## config.mk

```make
export PLATFORM = asap7
export DESIGN_NAME = uart_tx_arbiter
export DESIGN_NICKNAME = d
export VERILOG_FILES = /design/src/rtl/uart_tx_arbiter.sv
export SDC_FILE = /design/constraint.sdc
export NUM_CORES = 1
export LEC_CHECK = 0
export BUFFER_PORTS_ARGS = -buffer_cell BUFx4_ASAP7_75t_R
export CAP_MARGIN = 10
export CORE_MARGIN = 1
export CORE_UTILIZATION = 49
export CORNER = TC
export DETAILED_ROUTE_END_ITERATION = 8
export PLACE_DENSITY_LB_ADDON = 0.2
export SETUP_SLACK_MARGIN = 5.0
export SKIP_CTS_REPAIR_TIMING = 1
export SYNTH_ARGS = -nofsm -noshare
export SYNTH_HDL_FRONTEND = slang
export SYNTH_SLANG_ARGS = --single-unit
```

## constraint.sdc

```tcl
# times in ps, capacitances in fF
create_clock -name clk -period 380 [get_ports clk]
set_input_delay 76 -clock clk [delete_from_list [all_inputs] [get_ports clk]]
set_output_delay 76 -clock clk [all_outputs]
set_load 1 [all_outputs]
```

## src/rtl/uart_tx_arbiter.sv

```systemverilog
// Per-byte round-robin arbiter sharing one UART transmitter among NREQ byte sources.
// Optional define UART_ARB_PRIO0_EN gives requester 0 fixed priority at arbitration.
module uart_tx_arbiter #(
    parameter int unsigned NREQ      = 4,
    parameter int unsigned BUSY_WAIT = 16
) (
    input  logic              clk,
    input  logic              rst,
    input  logic [NREQ-1:0]   req,
    input  logic [NREQ-1:0]   lock,
    input  logic [8*NREQ-1:0] data,
    output logic [NREQ-1:0]   ack,
    output logic              TxD_Start,
    output logic [7:0]        TxD_Data,
    input  logic              busy,
    output logic [2:0]        grant_id,
    output logic              active,
    output logic              err
);
    localparam logic [1:0] IDLE    = 2'd0;
    localparam logic [1:0] WAIT_HI = 2'd1;
    localparam logic [1:0] WAIT_LO = 2'd2;

    logic [1:0]      state;
    logic [2:0]      ptr;
    logic [7:0]      cnt;
    logic [7:0]      req_ext;
    logic [7:0]      lock_ext;
    logic [7:0]      bytes [8];
    int unsigned     idx;
    logic [2:0]      win;
    logic [2:0]      launch_id;
    logic [NREQ-1:0] launch_onehot;
    logic [2:0]      ptr_after;
    logic            relaunch;
    logic            do_launch;

    // Widen to 8 so any 3-bit id indexes without range issues.
    always_comb begin
        req_ext  = '0;
        lock_ext = '0;
        req_ext[NREQ-1:0]  = req;
        lock_ext[NREQ-1:0] = lock;
        for (int i = 0; i < 8; i++) bytes[i] = '0;
        for (int i = 0; i < int'(NREQ); i++) bytes[i] = data[8*i +: 8];
    end

    // Scan downward so the nearest set request at or after ptr is kept last.
    always_comb begin
        idx = 0;
        win = '0;
        for (int i = int'(NREQ) - 1; i >= 0; i--) begin
            idx = 32'(ptr) + unsigned'(i);
            if (idx >= NREQ) idx = idx - NREQ;
            if (req_ext[idx[2:0]]) win = idx[2:0];
        end
`ifdef UART_ARB_PRIO0_EN
        if (req[0]) win = '0;
`endif
    end

    always_comb begin
        relaunch  = (state == WAIT_LO) && !busy && lock_ext[grant_id] && req_ext[grant_id];
        do_launch = ((state == IDLE) && !busy && (|req)) || relaunch;
        launch_id = (state == IDLE) ? win : grant_id;
        launch_onehot = '0;
        for (int i = 0; i < int'(NREQ); i++) launch_onehot[i] = (launch_id == 3'(i));
    end

    always_comb begin
        ptr_after = (grant_id == 3'(NREQ - 1)) ? 3'd0 : grant_id + 3'd1;
`ifdef UART_ARB_PRIO0_EN
        if (grant_id == 3'd0) ptr_after = ptr;
`endif
    end

    always_ff @(posedge clk or negedge rst) begin
        if (!rst) begin
            state     <= IDLE;
            ptr       <= '0;
            cnt       <= '0;
            ack       <= '0;
            TxD_Start <= 1'b0;
            TxD_Data  <= '0;
            grant_id  <= '0;
            active    <= 1'b0;
            err       <= 1'b0;
        end else begin
            TxD_Start <= 1'b0;
            ack       <= '0;
            err       <= 1'b0;
            if (do_launch) begin
                TxD_Data  <= bytes[launch_id];
                TxD_Start <= 1'b1;
                ack       <= launch_onehot;
                grant_id  <= launch_id;
                active    <= 1'b1;
                cnt       <= '0;
                state     <= WAIT_HI;
            end else begin
                case (state)
                    WAIT_HI: begin
                        if (busy) begin
                            state <= WAIT_LO;
                        end else if (cnt == 8'(BUSY_WAIT - 1)) begin
                            err    <= 1'b1;
                            active <= 1'b0;
                            ptr    <= ptr_after;
                            state  <= IDLE;
                        end else begin
                            cnt <= cnt + 8'd1;
                        end
                    end
                    WAIT_LO: begin
                        if (!busy) begin
                            active <= 1'b0;
                            ptr    <= ptr_after;
                            state  <= IDLE;
                        end
                    end
                    default: ;
                endcase
            end
        end
    end

endmodule

```

Word level (Yosys, flattened, before mapping). Cells that the tools add are included.

Register bits after elaboration: 31. Bits in latches: 0. Memory bits (writable): 0. ROM bits: 0. Bits of input ports: 43. Output and inout bits: 18. Memories kept: 0.

Add/subtract/negate cells: 9. Multiply operators: 0. Div/mod/pow operators: 0. Order comparisons: 10. Eq/ne operators: 16. Shift-type cells: 0. Muxes and demuxes: 49. Bitwise gates (word level): 2. Reduce and logical (&&, ||, !) cells: 17.

Operators by type and width (count): 8-bit two-way mux (6); 3-bit two-way mux (13); 8-bit binary-select mux with 3-bit select (1); 3-bit by 4-bit < comparator with 1-bit output, second input constant (5); 1-bit binary-select mux with 3-bit select (6); 1-bit two-way mux (15); 4-bit by 3-bit >= comparator with 1-bit output, second input constant (3); 3-bit subtractor, second input constant (4); 3-bit by 2-bit equality test with 1-bit output, second input constant (3); 3-bit != test, second input constant (3); 3-bit by 2-bit adder with 4-bit output, second input constant (2); 8-bit by 1-bit adder with 8-bit output, second input constant (1); 8-bit by 4-bit equality test with 1-bit output, second input constant (1); 2-bit two-way mux (4); 2-bit != test, second input constant (4); 3-bit one-hot mux with 2 select lines (1); 3-bit AND reduction (2); 1-bit logical AND (5); 5-bit AND reduction (1); 3-bit by 1-bit adder with 4-bit output, second input constant (1); 4-bit >= comparator, second input constant (1); 4-bit two-way mux (1); 4-bit != test, second input constant (1); 3-bit inverter with 4-bit output (1); other kinds (17) (18).

Longest topological paths before layout. Gate-level depths: netlist of run 1.

Depth after elaboration: 14. Gate-level depth with buffers: 10.

Worst setup path before layout of run 1. No wires, ideal clock.

Kind: reg2reg. From: register ptr[0]. To: register TxD_Data[3]. Library setup time: 20.9 ps. Arrival: 349.1 ps. Required time: 359.1 ps. Setup slack: 10.0 ps. Cell stages (with the launch flop): 10. Path through: DFFASRHQNx1 BUFx6f OR2x2 OA211x2 AO21x1 AOI22x1 BUFx6f AND4x1 AO21x1 OA222x2.

Cells in the longest elaborated chain, start to end: 14.

Ends and longest elaborated chain: from (decl) (RTL line 25) `logic [2:0] ptr;`; from (signal assigned) (RTL line 108) `ptr <= ptr_after;`; from (signal assigned) (RTL line 117) `ptr <= ptr_after;`; 3-bit by 2-bit adder with 4-bit output (RTL line 53) `idx = 32'(ptr) + unsigned'(i);`; 4-bit by 3-bit >= comparator with 1-bit output or 3-bit subtractor (tied branches) (RTL line 54) `if (idx >= NREQ) idx = idx - NREQ;`; 3-bit two-way mux (RTL line 54); 1-bit binary-select mux with 3-bit select (RTL line 55) `if (req_ext[idx[2:0]]) win = idx[2:0];`; 1-bit two-way mux (not written as such) (RTL line 55); 3-bit two-way mux (3 in series) (RTL line 55); 3-bit two-way mux (*) (RTL line 55); 3-bit two-way mux (*) (RTL line 65) `launch_id = (state == IDLE) ? win : grant_id;`; 3-bit inverter with 4-bit output (not written as such) (*) (RTL line 93) `TxD_Data <= bytes[launch_id];`; 8-bit binary-select mux with 3-bit select (*) (RTL line 93); 8-bit two-way mux (not written as such) (*) (2 in series) (RTL line 93); to (signal assigned) (RTL line 93); to (decl) (RTL line 14) `output logic [7:0] TxD_Data,`.

Mark *: on every way between the ends. The rest lies on a longest branch, timed or not. The select of a mux whose other input is x is not followed. A chain may end at the register's enable or synchronous reset.

Worst setup path in the final report of run 1.
From: register ptr[0]. To: register TxD_Data[2].

The elaborated chain is that of the path after synthesis.

==> results of run 1 <==
-- power groups by stage --
stage	sequential [mW]	clock (mW)	combinational [mW]
after global routing	0.157	0.0708	0.477
after detailed placement	0.157	0	0.433
after floorplan	0.150	0	0.355
final	0.154	0.0681	0.455
after global placement	0.157	0	0.429
after CTS	0.154	0.0680	0.434
-- cells by family after synthesis --
kind of cell / after synthesis
other: 1
AOI/OAI and AO/OA: 68
and+or+nand+nor: 71
xor gates and xnor gates: 5
buffers and inverters: 45
DFF: 31
adders and majority gates: 1
-- flip-flops by register name, summed over array words and instances, names as in the netlist --
signal and cells:
active 1, ptr 3, err 1, cnt 8, state 2, TxD_Start 1, grant_id 3, ack 4
TxD_Data 8
-- worst max-delay path, cell delays in order (launching register included) --
cell and delay (ps):
DFFASRHQNx1 74, BUFx6f 30, OR2x2 26, OA211x2 34
AO32x1 35, OR4x2 62, BUFx6f 31, AND4x1 23
AO21x1 22, OA222x2 31
-- path summary, 6_finish.rpt --
kind	startpoint	end	cells past startpoint
worst max-delay path	ptr[0]	TxD_Data[2]	9
worst min-delay path	rst	cnt[0]	1
worst max register to register	ptr[0]	TxD_Data[2]	9
worst min register to register	cnt[3]	cnt[3]	2
max in group asynchronous	rst	ptr[0]	1
min in group clk	busy	state[1]	2
-- through the flow --
| stage | cell area (um2) | utilization (%) | total power, mW | setup TNS (ps) | hold WS [ps] |
|---|---|---|---|---|---|
| floorplan | 31.5 | - | 0.505 | 0 | 54.8 |
| global placement | 39.3 | 66.8 | 0.586 | 0 | 70.4 |
| detailed placement | 39.3 | 66.8 | 0.590 | -9.98 | 71.1 |
| CTS | 40.1 | 68.2 | 0.656 | -1.89 | 31.9 |
| global route | 40.7 | 69.2 | 0.705 | -28.4 | 30.2 |
| finish | 40.7 | 69.2 | 0.678 | 0 | 30.2 |
-- per-layer routing --
metal | wire length (um) | vias up
M7 | 0 | -
M6 | 0 | 0
M5 | 33 | 0
M4 | 63 | 37
M3 | 301 | 138
M2 | 234 | 1323
M1 | - | 970
-- cells in the final DEF, fill, tap and decap left out, drive strengths merged --
master | Yosys | final
BUF | 11 | 81
INV | 34 | 35
DFFASRHQN | 31 | 31
TIEHI | 1 | 31
AO21 | 27 | 27
AND4 | 18 | 18
NAND2 | 10 | 10
OA211 | 9 | 9
OR3 | 8 | 8
AND2 | 8 | 8
OA222 | 8 | 8
OA21 | 7 | 7
NOR2 | 7 | 7
AND3 | 7 | 7
OR4 | 6 | 6
OR2 | 5 | 5
AOI21 | 4 | 4
OAI21 | 4 | 4
XOR2 | 4 | 4
AO32 | 3 | 3
AOI211 | 2 | 2
NAND3 | 1 | 2
XNOR2 | 1 | 1
AO221 | 1 | 1
AO211 | 1 | 1
OA31 | 1 | 1
AOI22 | 1 | 1
NOR3 | 1 | 1
MAJ | 1 | 1
-- cell type report --
class	count	share of cell area (%)
multi-input cells	146	39.4
flip-flops and latches	31	28.9
repair buffers	74	18.6
well taps	56	4.01
inverters	34	3.69
tie cells	31	3.33
clock buffers	7	1.83
clock inverters	1	0.179
==> flow_metrics.py, run 1 <==
metrics = {
    "clocking": {
        "numCtsBuffers": 5,
        "ctsHtreeMaxLevel": 2,
        "cts_tree": "built",
        "clk_path_buf_depth": 2,
        "insertion_delay_ps": 51,
        "clkSinkCount": 31,
        "root_buffer": "BUFx2",
        "clkTransAtPathRegs_ps": 30,
    },
    "placement": {
        "post-place-cells": 369,
        "dp_hpwl_um": 505,
        "gp_congestion": 0.527,
        "port_buffers": 60,
        "pre_cts_slack_ps": -2.63,
    },
    "global_route": {
        "grt_pass1_wl_mm": 1.06,
        "busiest_layer": "M2",
        "grt_max_degree": 32,
        "m4_usage_pct": 3.75,
        "grt_overflow_total": 0,
        "grt_pass1_vias": 2352,
        "m2_usage_pct": 18.2,
        "use_m3_pct": 15.7,
        "grtUsageTotal_pct": 8.32,
    },
    "worst_setup_path": {
        "cp.required_ps": 428,
        "endpoint_kind": "flip-flop",
        "worst_ep_arrival_time_ps": 425,
        "worstPathMaxFanout": 16,
        "reg2reg_slack_ps": 3,
        "cp-start-kind": "flip-flop",
        "critPathKind": "reg2reg",
    },
    "run": {
        "drv_cap": 0,
    },
    "routing": {
        "first_pass_iters": 3,
        "ant_nets": 0,
        "wl_um": 632,
        "vias": 2468,
        "drtIter0Drc": 63,
        "routedWlPerCell_um": 1.66,
        "via_per_inst": 6.49,
        "drc": 0,
    },
    "cells_and_area": {
        "drive_gt1_share_pct": 40.7,
        "antenna_cells": 0,
        "final_net_count": 366,
        "instances_no_fill": 380,
        "multi_input_area_um2": 16.0,
        "area_growth_syn_to_layout_pct": 34.9,
        "seq_area_um2": 11.8,
        "fill_cells": 334,
    },
    "power": {
        "p_per_area_mw_per_mm2": 16700,
        "seq_power_share_pct": 22.7,
        "comb_power_share_pct": 67.2,
        "switching_share_pct": 40.6,
        "p_int_mw": 0.403,
        "ir_worst_vdd_mv": 4.15,
        "p_sw_mw": 0.275,
        "clkPwrFrac_pct": 10.0,
        "leakage_nw": 30.7,
    },
    "timing": {
        "slew_headroom_pct": 73.2,
        "min_period_ps": 377,
        "finalHoldViolCount": 0,
        "min_period_over_period_pct": 99.2,
        "worst_slack_ps": 3.02,
        "rsz0062_at_grt": "yes",
        "finalSetupViolations": 0,
        "finalClockSkew_ps": 4.73,
        "fmax_mhz": 2650,
        "drv_slew": 0,
        "worst_pin_slew_ps": 85.7,
    },
    "yosys": {
        "netlist_top_cells_count": "INVx1, DFFASRHQNx1, AO21x1",
        "ys_warn_count": 1,
        "seq_area_frac_synth_pct": 39.0,
        "synth_ff_type": "DFFASRHQNx1",
        "synth_top_area_share_pct": 39.0,
        "synth_compound_area_share_pct": 26.2,
        "synth.cell_area_um2": 30.2,
        "synth_xor_area_share_pct": 2.66,
        "synthTopCellsByArea": "DFFASRHQNx1, AO21x1, AND4x1",
        "ys_async_sr_fraction_pct": 100,
        "yosys.area_share.simple_pct": 22.7,
        "synth_area_leader_cell": "DFFASRHQNx1",
        "syn_avg_cell_area_um2": 0.136,
        "synth.distinct_cells": 32,
        "synth_comb_area_leader": "compound AO/OA/AOI/OAI gates",
        "synth_fa_ha_area_share_pct": 0.435,
        "synthCells": 222,
        "synth_most_common_cell": "INVx1",
        "ys_seq_elements": 31,
    },
    "worst_hold_path": {
        "hold_class": "in2async",
    },
    "die": {
        "ios": 61,
        "die_area_um2": 96.9,
        "die_y_um": 9.84,
        "start_util_pct": 51.3,
        "core_um2": 58.8,
        "die_w_um": 9.84,
        "rows": 28,
    },
    "run_status": {
        "status": "completed",
    },
}
No activity file was read; power rests on OpenSTA's default activity.
==> run 2, diff against run 1 <==
CORE_UTILIZATION = 40   (was 49)
clock period = 410 ps   (was 380 ps; I/O delays follow)
==> run 2 against run 1 <==
Effect of this change:
- wire length grew 4.6%
- flip-flop and latch count is the same
- total power shrank 11%
- critical path type unchanged
- largest power group unchanged
- highest routed layer unchanged
==> flow_metrics.py, run 2 (synthesis results as in run 1) <==
metrics = {
    "worst_setup_path": {
        "reg2reg_to": "TxD_Data[0]",
        "cp.required_ps": 444,
        "path_delay_family": "compound AO/OA/AOI/OAI gates",
        "r2r-start": "ptr[0]",
        "reg2reg_slack_ps": 28,
        "cpPeakStageDelay_ps": 73,
        "worst_ep_arrival_time_ps": 416,
        "cp_slowest_cell": "DFFASRHQNx1",
        "critPathBufInv": 1,
        "cp-start-kind": "flip-flop",
        "path_cells": "BUFx3 > AO211x2 > OA31x2 > OA211x2 > OR4x1 > NAND3x2 > AO21x1 > OA222x2",
        "critPathKind": "reg2reg",
        "crit_start": "ptr[0]",
        "worst_r2r_path_depth": 8,
        "worstPathMaxFanout": 19,
        "endpoint_kind": "flip-flop",
    },
    "timing": {
        "fin_setup_tns_ps": 0,
        "slew_headroom_pct": 71.0,
        "worst_pin_slew_ps": 93.0,
        "finalSetupViolations": 0,
        "drv_slew": 0,
        "min_period_over_period_pct": 93.2,
        "finalClockSkew_ps": 4.24,
        "min_period_ps": 382,
        "fmax_mhz": 2620,
        "finalHoldViolCount": 0,
        "rsz0062_at_grt": "no",
    },
    "power": {
        "seq_power_share_pct": 23.6,
        "ir_worst_vdd_mv": 3.64,
        "clkPwrFrac_pct": 10.6,
        "comb_power_share_pct": 65.8,
        "p_int_mw": 0.357,
        "p_sw_mw": 0.243,
        "p_per_area_mw_per_mm2": 15000,
        "leakage_nw": 29.4,
        "switching_share_pct": 40.5,
        "power_mw": 0.600,
    },
    "clocking": {
        "numCtsBuffers": 5,
        "root_buffer": "BUFx2",
        "insertion_delay_ps": 50,
        "ctsHtreeMaxLevel": 2,
        "clk_path_buf_depth": 2,
        "cts_tree": "built",
        "clkTransAtPathRegs_ps": 32,
        "clkSinkCount": 31,
    },
    "cells_and_area": {
        "seq_area_um2": 11.8,
        "fill_cells": 412,
        "multi_input_area_um2": 15.7,
        "antenna_cells": 0,
        "final_cell_mix": "BUFx4, INVx1, DFFASRHQNx1, TIEHIx1, AO21x1",
        "area_growth_syn_to_layout_pct": 32.5,
        "top_regs": "TxD_Data: 8 flops, cnt: 8 flops, ack: 4 flops",
        "final_net_count": 361,
        "drive_gt1_share_pct": 39.2,
        "instances_no_fill": 381,
        "mostFrequentLayoutCell": "BUFx4",
    },
    "routing": {
        "wl_um": 661,
        "drtIter0Drc": 47,
        "routedWlPerCell_um": 1.73,
        "ant_nets": 0,
        "first_pass_iters": 4,
        "vias": 2478,
        "drc": 0,
        "via_per_inst": 6.50,
    },
    "global_route": {
        "grt_pass1_vias": 2277,
        "grtUsageTotal_pct": 7.40,
        "grt_max_degree": 32,
        "grt_overflow_total": 0,
        "grt_pass1_wl_mm": 1.08,
    },
    "die": {
        "rows": 31,
        "die_y_um": 10.7,
        "ios": 61,
        "start_util_pct": 41.7,
        "die_area_um2": 114,
        "core_um2": 72.3,
        "die_w_um": 10.7,
    },
    "worst_hold_path": {
        "hold_class": "in2async",
    },
    "placement": {
        "post-place-cells": 372,
        "dp_hpwl_um": 507,
        "gp_congestion": 0.536,
        "port_buffers": 60,
    },
    "run": {
        "drv_cap": 0,
    },
    "run_status": {
        "status": "completed",
    },
}
[run 2: changes by cell type in the layout (fill, tap and decap cells not counted), sizes merged]
cell,delta
BUF,-4
NAND3,-1
[run 2: worst max path at each step]
| stage | to | slack, ps | cells past startpoint |
|---|---|---|---|
| floorplan | TxD_Data[3] | 40 | 9 |
| global placement | TxD_Data[1] | 17 | 7 |
| detailed placement | TxD_Data[7] | 13 | 7 |
| CTS | TxD_Data[5] | 7 | 7 |
| global route | TxD_Data[1] | 17 | 8 |
| finish | TxD_Data[0] | 28 | 8 |
[run 2: layer usage]
layer | global-route usage, % | wire length (um)
M7 | 0 | 0
M3 | 13.6 | 302
M6 | 0 | 0
M4 | 2.78 | 81
M2 | 17.8 | 255
M5 | 2.25 | 22
[run 2: worst reg2reg max path, stage delays in order, from the launching register on]
cell	delay, ps
DFFASRHQNx1	73
BUFx3	33
AO211x2	25
OA31x2	31
OA211x2	40
OR4x1	51
NAND3x2	47
AO21x1	32
OA222x2	33
[run 2: area by class of cell]
| cell class | count | area share, % |
|---|---|---|
| Clock buffer | 7 | 1.86 |
| Clock inverter | 1 | 0.182 |
| Inverter | 34 | 3.76 |
| Multi-Input combinational cell | 145 | 39.2 |
| Sequential cell | 31 | 29.4 |
| Tap cell | 62 | 4.52 |
| Tie cell | 31 | 3.39 |
| Timing Repair Buffer | 70 | 17.7 |
[run 2: stage by stage]
step                      hold WS, ps  setup slack [ps]  area, um2  utilization, %
after global routing             36.3              17.3       40.0            55.3
final                            32.9              27.8       40.0            55.3
after floorplan                  60.8              40.0       31.5               -
after CTS                        37.8              7.19       39.9            55.1
after global placement           69.9              17.0       39.1            54.0
after detailed placement         70.9              13.3       39.1            54.0
[run 2: power groups by stage]
| stage | sequential (mW) | clock (mW) | combinational (mW) |
|---|---|---|---|
| final | 0.142 | 0.0635 | 0.395 |
| after global routing | 0.144 | 0.0674 | 0.415 |
| after CTS | 0.144 | 0.0646 | 0.393 |
| after detailed placement | 0.147 | 0 | 0.392 |
| after global placement | 0.147 | 0 | 0.389 |
| after floorplan | 0.139 | 0 | 0.329 |
